File: config.mk
export PLATFORM = asap7
export DESIGN_NAME = spike_detector
export DESIGN_NICKNAME = d
export VERILOG_FILES = /design/src/rtl/spike_detector.sv
export SDC_FILE = /design/constraint.sdc
export NUM_CORES = 1
export LEC_CHECK = 0
export BUFFER_PORTS_ARGS = -buffer_cell BUFx2_ASAP7_75t_R
export CAP_MARGIN = 20
export CORE_UTILIZATION = 45
export CORNER = BC
export DETAILED_ROUTE_END_ITERATION = 7
export PLACE_DENSITY_LB_ADDON = 0.1
export SLEW_MARGIN = 20
export SYNTH_ARGS = -nofsm -noshare
export SYNTH_HDL_FRONTEND = slang
export SYNTH_SLANG_ARGS = --single-unit
File: constraint.sdc
# times in ps, capacitances in fF
create_clock -name clk -period 470 [get_ports clk]
set_input_delay 23.5 -clock clk [delete_from_list [all_inputs] [get_ports clk]]
set_output_delay 23.5 -clock clk [all_outputs]
set_load 2 [all_outputs]
File: src/rtl/spike_detector.sv
// Amplitude spike detector: rectify, threshold with hysteresis, track peak/width
// of each excursion, report on exit, then hold off for a refractory period.
module spike_detector #(
  parameter int W         = 11,
  parameter int HYST      = 8,
  parameter int REFRACT   = 16,
  parameter int MAX_WIDTH = 64,
  parameter int CNT_W     = 16
) (
  input  logic                clk,
  input  logic                rst,
  input  logic                in_valid,
  input  logic signed [W-1:0] x,
  input  logic        [W-2:0] thr,
  input  logic                enable,
  output logic                spike_valid,
  output logic signed [W-1:0] spike_peak,
  output logic        [7:0]   spike_width,
  output logic                spike_trunc,
  output logic    [CNT_W-1:0] spike_count,
  output logic                busy
);

  localparam int RW = $clog2(REFRACT + 1);
  localparam logic [W:0]    HYST_E = (W+1)'(HYST);
  localparam logic [7:0]    MAXW   = 8'(MAX_WIDTH);
  localparam logic [RW-1:0] RLOAD  = RW'(REFRACT);

  typedef enum logic [1:0] {ST_IDLE, ST_ACTIVE, ST_REFRACT} state_t;

  state_t               state;
  logic [RW-1:0]        rcnt;
  logic signed [W-1:0]  peak_p1;
  logic        [W-2:0]  peak_mag_p1;
  logic        [7:0]    width_p1;

  // |x| with the most negative code clamped to full scale
  function automatic logic [W-2:0] abs_sat(input logic signed [W-1:0] v);
    logic signed [W-1:0] neg;
    neg = -v;
    if (v[W-1] && (v[W-2:0] == '0))
      return '1;
    return v[W-1] ? neg[W-2:0] : v[W-2:0];
  endfunction

  function automatic logic [CNT_W-1:0] cnt_sat_inc(input logic [CNT_W-1:0] c);
    return (&c) ? c : c + 1'b1;
  endfunction

  // ---- stage p0: combinational decisions on the incoming sample ----
  logic                vld_p0;
  logic        [W-2:0] mag_p0;
  logic        [W:0]   mag_hyst_p0;
  logic                enter_p0;
  logic                exit_p0;
  logic                upd_p0;
  logic        [7:0]   width_inc_p0;
  logic signed [W-1:0] peak_nx_p0;

  assign vld_p0       = in_valid && enable;
  assign mag_p0       = abs_sat(x);
  assign mag_hyst_p0  = {2'b00, mag_p0} + HYST_E;
  assign enter_p0     = mag_p0 > thr;
  assign exit_p0      = mag_hyst_p0 < {2'b00, thr};
  assign upd_p0       = mag_p0 > peak_mag_p1;
  assign width_inc_p0 = width_p1 + 8'd1;
  assign peak_nx_p0   = upd_p0 ? x : peak_p1;

  // ---- stage p1: excursion tracking registers (data path, no reset) ----
  always_ff @(posedge clk) begin
    if (vld_p0) begin
      if (state == ST_IDLE && enter_p0) begin
        peak_p1     <= x;
        peak_mag_p1 <= mag_p0;
        width_p1    <= 8'd1;
      end else if (state == ST_ACTIVE && !exit_p0) begin
        width_p1 <= width_inc_p0;
        if (upd_p0) begin
          peak_p1     <= x;
          peak_mag_p1 <= mag_p0;
        end
      end
    end
  end

  // ---- stage p1: control FSM and registered report outputs ----
  always_ff @(posedge clk or negedge rst) begin
    if (!rst) begin
      state       <= ST_IDLE;
      rcnt        <= '0;
      spike_valid <= 1'b0;
      spike_peak  <= '0;
      spike_width <= '0;
      spike_trunc <= 1'b0;
      spike_count <= '0;
      busy        <= 1'b0;
    end else begin
      spike_valid <= 1'b0;
      if (!enable) begin
        state <= ST_IDLE;
        rcnt  <= '0;
        busy  <= 1'b0;
      end else if (in_valid) begin
        case (state)
          ST_IDLE: begin
            if (enter_p0) begin
              state <= ST_ACTIVE;
              busy  <= 1'b1;
            end
          end
          ST_ACTIVE: begin
            if (exit_p0) begin
              state       <= ST_REFRACT;
              rcnt        <= RLOAD;
              spike_valid <= 1'b1;
              spike_peak  <= peak_p1;
              spike_width <= width_p1;
              spike_trunc <= 1'b0;
              spike_count <= cnt_sat_inc(spike_count);
            end else if (width_inc_p0 == MAXW) begin
              state       <= ST_REFRACT;
              rcnt        <= RLOAD;
              spike_valid <= 1'b1;
              spike_peak  <= peak_nx_p0;
              spike_width <= width_inc_p0;
              spike_trunc <= 1'b1;
              spike_count <= cnt_sat_inc(spike_count);
            end
          end
          ST_REFRACT: begin
            rcnt <= rcnt - 1'b1;
            if (rcnt == RW'(1)) begin
              state <= ST_IDLE;
              busy  <= 1'b0;
            end
          end
          default: begin
            state <= ST_IDLE;
            busy  <= 1'b0;
          end
        endcase
      end
    end
  end

endmodule

After elaboration in Yosys (flattened, before gate mapping) --
Index checks and enable logic that the tools add are counted.
Storage, ports and cells: flip-flop bits (word level) 74, output and inout port bits 38, word-level logic and storage cells 88
Operators by class: add/sub/neg operators 5, order comparisons 3, equal/unequal tests 10, multiplexer cells 42, reduce and logical (&&, ||, !) cells 17
Operators with widths (number):
- $mux W10 | 6
- $mux W11 | 5
- $mux W16 | 3
- $mux W8 | 3
- $gt A10 B10 Y1 | 2
- $mux W5 | 4
- $add A16 B1 Y16 const B | 1
- $reduce_and A16 Y1 | 1
- $mux W1 | 12
- $mux W2 | 6
- $reduce_and A4 Y1 | 3
- $add A10 B4 Y11 const B | 1
- $lt A11 B10 Y1 | 1
- $logic_not A10 Y1 | 1
- $neg A10 Y10 | 1
- $pmux W5 S2 | 1
- $add A8 B1 Y8 const B | 1
- $eq A8 B7 Y1 const B | 1
- $ne A3 B3 Y1 const B | 2
- $pmux W2 S3 | 1
- $reduce_and A3 Y1 | 2
- $reduce_bool A2 Y1 | 3
- $eq A5 B1 Y1 const B | 1
- $sub A5 B1 Y5 const B | 1
- 10 further kinds | 14

Logic depth before layout (Yosys ltp) --
depth after elaboration 10, gate-level depth with buffers 17, depth with buffers taken out 11

Worst setup path before layout --
Ideal clock, no wire load.
path kind input -> register, start input port x[0], end register peak_mag_p1[2], library setup time 15.1 ps, arrival time 353.7 ps, required time 454.9 ps, path slack 101.2 ps, stages 14, cells stage by stage BUFx4f -> OR4x1 -> BUFx6f -> NOR2x2 -> AOI211x1 -> OR5x1 -> AND2x2 -> OR5x1 -> AO211x2 -> AOI21x1 -> BUFx6f -> OA21x2 -> BUFx6f -> OA22x2
On the way: cells in the longest elaborated chain, start to end 10, elaborated cells between the ends (all ways) 19, classes of those cells add/sub: 2; order compare: 3; mux: 6; reduce/logical: 8
RTL lines:
- start, declared | RTL line 13 | input logic signed [W-1:0] x,
- branches (longest 3 deep; another with $neg A10 Y10)
- $mux W10 (*) | RTL line 43 | return v[W-1] ? neg[W-2:0] : v[W-2:0];
- $add A10 B4 Y11 | RTL line 62 | assign mag_hyst_p0 = {2'b00, mag_p0} + HYST_E;
- $lt A11 B10 Y1 | RTL line 64 | assign exit_p0 = mag_hyst_p0 < {2'b00, thr};
- $logic_not A1 Y1 | RTL line 76 | end else if (state == ST_ACTIVE && !exit_p0) begin
- $logic_and A1 B1 Y1 | RTL line 76
- $reduce_bool A2 Y1 (no line)
- $reduce_and A3 Y1 (no line)
- end signal, assigned | RTL line 74 | peak_mag_p1 <= mag_p0;
- end signal, assigned | RTL line 80 | peak_mag_p1 <= mag_p0;
- end, declared | RTL line 34 | logic [W-2:0] peak_mag_p1;
Mark *: on every way between the ends. The select of a mux whose other input is x is not followed. A chain may end at the register's enable or synchronous reset.

Worst setup path after layout --
start input port x[1], end register spike_peak[2]
On the way: cells in the longest elaborated chain, start to end 8, elaborated cells between the ends (all ways) 14, classes of those cells add/sub: 2; order compare: 2; mux: 6; reduce/logical: 4
RTL lines:
- branches (longest 3 deep; another with $neg A10 Y10)
- $mux W10 (*) | RTL line 43
- $add A10 B4 Y11 / $gt A10 B10 Y1 (equally long branches) | RTL line 62, 65
- $lt A11 B10 Y1 / $mux W11 (equally long branches)
- $reduce_bool A2 Y1 (no line) / $mux W11 (equally long branches)
- $reduce_and A4 Y1 (no line) / $mux W11 (equally long branches)
- end signal, assigned | RTL line 116 | spike_peak <= peak_p1;
- end signal, assigned | RTL line 124 | spike_peak <= peak_nx_p0;
- end, declared | RTL line 17 | output logic signed [W-1:0] spike_peak,
Marked as above.

==> results by group <==
Routing
  – DRC Markers: 0
  – Routed WL: 1.623 mm
  – Initial DRC count: 158
  – Detailed Routing Iterations Pass 1: 4
  – Detailed-route via count: 5671
  – Vias per cell: 7.243
  – DR WL/cell: 2.073 um
  – Post-route ant nets: 0

Synth
  – #FFs+latches synth: 74
  – Post-synthesis async set-or-reset flop share: 0.6081
  – Cells after Synth: 585
  – Yosys Warn Count: 1
  – Synth cell types: 46
  – Leading register cell type out of synthesis: DFFASRHQNx1
  – Synth Cell Area: 78.08 um2
  – Proportion of netlist area held by the largest area contributor: 0.2185
  – Top cells by area, synth: DFFASRHQNx1, DFFHQNx1, AO21x1
  – Syn avg cell area: 0.1335 um2
  – Yosys top cell by area: DFFASRHQNx1
  – Seq/Total Area, Yosys: 0.3268

Timing
  – Final min period: 385.4 ps
  – Setup_tns: 0 ps
  – Max_slew headroom: 0.5228
  – Period utilization: 0.8201
  – Final setup violation count: 0
  – RSZ-0062 raised after global routing: false
  – Final Max Tran Viols: 0
  – Max Fclk: 2.594 GHz
  – Count of final hold-check violations: 0
  – Final setup skew: 3.410 ps
  – Tightest Pin Transition: 152.7 ps

CTS
  – Clock root buffer: BUFx4
  – Clock buffer depth: 2
  – Clk Latency, worst-skew pair: 49 ps
  – Clk sinks: 74
  – Clock slew at reported path FFs: 18 ps
  – Post-cts resize count: 0
  – Num CTS Buffers: 9
  – Cts hold-fix bufs: 4
  – H-Tree Depth: 3
  – CTS tree: built
  – Postcts setup bufs: 0

Place
  – Port bufs: 62
  – Placed insts: 763
  – RePlAce Congestion: 0.5726
  – DP HPWL: 1.229 mm

Global routing
  – Largest net degree at the start of global routing: 46
  – Vias in the first global route: 5244
  – Gr usage total: 0.08816
  – First-pass GRT wire length: 2.602 mm
  – Overflow after GRT: 0

Worst setup path
  – Top cell family by delay on the critical path: simple AND/OR/NAND/NOR gates
  – Worst Setup Start Kind: input port
  – Crit. End Element: flip-flop
  – Crit path kind: input port to flip-flop
  – Worst Path Max Fanout: 20
  – Worst-path cell chain: BUFx2 > BUFx2 > OR4x1 > OR2x2 > OA211x2 > OR5x1 > AND2x2 > OR5x1 > AO211x2 > AO21x1 > NAND2x2 > OA31x2
  – Worst stage delay on the critical path: 59 ps
  – Worst Path Arrival: 420 ps
  – CP Data Required Time: 504 ps
  – Slowest CP cell: OR4x1
  – Buf/Inv on CP: 2

Floorplanning
  – Initial Util: 0.4591
  – Die width: 15.17 um
  – Die Height: 15.17 um
  – IO Pins: 63
  – Core area: 170.1 um2
  – # rows: 48
  – Die area: 230.2 um2

Worst hold path
  – Min-delay worst type: input port to asynchronous set/reset pin

Layout
  – Fraction of layout cells with a size suffix above 1: 0.3493
  – Final cell count without fillers: 783
  – Fin nets: 707
  – Core Util, Final: 0.5110
  – Filler cell count: 909
  – Most frequent cells in the layout: INVx1, BUFx2, AO21x1
  – Area grow syn2layout: 11.30%
  – Most common cell after layout, fill and taps aside: INVx1
  – # diodes: 0

Pwr
  – Leakage Power: 48.85 nW
  – Worst VDD drop: 0.002666 V
  – Power Dens Cells: 10860 nW/um2

Run status
  – Outcome: complete, no violations

Job
  – Max_cap viols: 0
[stage by stage]
stage,total power [W],area (um2),hold slack [ps],worst slack (ps)
global route,0.0009775,86.90,1.212,79.92
CTS,0.0009482,86.90,0.9881,90.56
floorplan,0.0007175,80.00,6.597,101.2
global placement,0.0007812,84.88,36.68,58.80
detailed placement,0.0007854,84.88,36.83,52.05
finish,0.0009437,86.90,0.2924,84.56
[sequential cells by signal, indices dropped and copies added (netlist names), 2 cells and up]
| name | flops |
|---|---|
| spike_peak | 11 |
| state | 2 |
| spike_count | 16 |
| peak_p1 | 11 |
| spike_width | 8 |
| peak_mag_p1 | 10 |
| rcnt | 5 |
| width_p1 | 8 |
[metal layers]
layer	track usage	vias to the layer above	wire length, um
M7	0	-	0
M3	0.1757	284	790
M2	0.2095	3156	669
M6	0	0	0
M5	0.01939	0	40
M4	0.02450	50	123
M1	-	2181	-
[path summary, 6_finish.rpt]
path / start / endpoint / slack, ps / cells after the start
max in group asynchronous: rst / spike_width[1]$_DFFE_PN0P_ / 437 / 1
min in group clk: enable / rcnt[4]$_DFFE_PN0P_ / 2 / 4
worst min-delay path: rst / rcnt[4]$_DFFE_PN0P_ / 0.3 / 1
worst max-delay path: x[1] / spike_peak[2]$_DFFE_PN0P_ / 85 / 12
worst min register to register: peak_p1[9]$_DFFE_PP_ / peak_p1[9]$_DFFE_PP_ / 37 / 1
worst max register to register: spike_count[0]$_DFFE_PN0P_ / spike_count[13]$_DFFE_PN0P_ / 137 / 10
[report_power, final]
part | internal, W | leakage (nW) | switching (W)
clock | 0.0000724 | 1.34 | 0.0000936
combinational | 0.000205 | 37.8 | 0.000211
sequential | 0.000314 | 9.74 | 0.0000473
[cell usage after synthesis, drive strengths merged (4+ instances only)]
cell type and n:
AND2 39, AND3 25, AND4 6, AND5 5, AO21 56, AO211 6, AO221 4, AO32 11
AOI21 10, BUF 33, DFFASRHQN 45, DFFHQN 29, INV 83, MAJ 6, NAND2 21, NOR2 28
NOR3 6, OA21 22, OA211 8, OA22 11, OA31 13, OAI21 16, OAI22 17, OR2 9
OR3 15, OR4 7, OR5 5, XNOR2 29, XOR2 4
[cells by family (layout without fill, tap and decap cells)]
kind of cell / after synthesis / count (layout) / synth area share
XOR/XNOR: 33 / 33 / 0.06909
flip-flops: 74 / 74 / 0.3268
AO/OA/AOI/OAI: 187 / 187 / 0.3018
buffers and inverters: 116 / 174 / 0.08833
adder cells (fa/ha/maj): 6 / 6 / 0.01008
AND/OR/NAND/NOR: 168 / 168 / 0.2034
other: 1 / 45 / 0.0005602
[cell type report]
cell class                      count  area, um2  share of cell area
Multi-Input combinational cell    394      45.62              0.5250
Sequential cell                    74      25.52              0.2936
Timing Repair Buffer               75      5.599             0.06443
Inverter                           83      3.674             0.04228
Tap cell                           96      2.799             0.03221
Tie cell                           45      1.968             0.02265
Clock buffer                       11      1.268             0.01460
Clock inverter                      5     0.4520            0.005201
No activity file was read; power rests on OpenSTA's default activity.
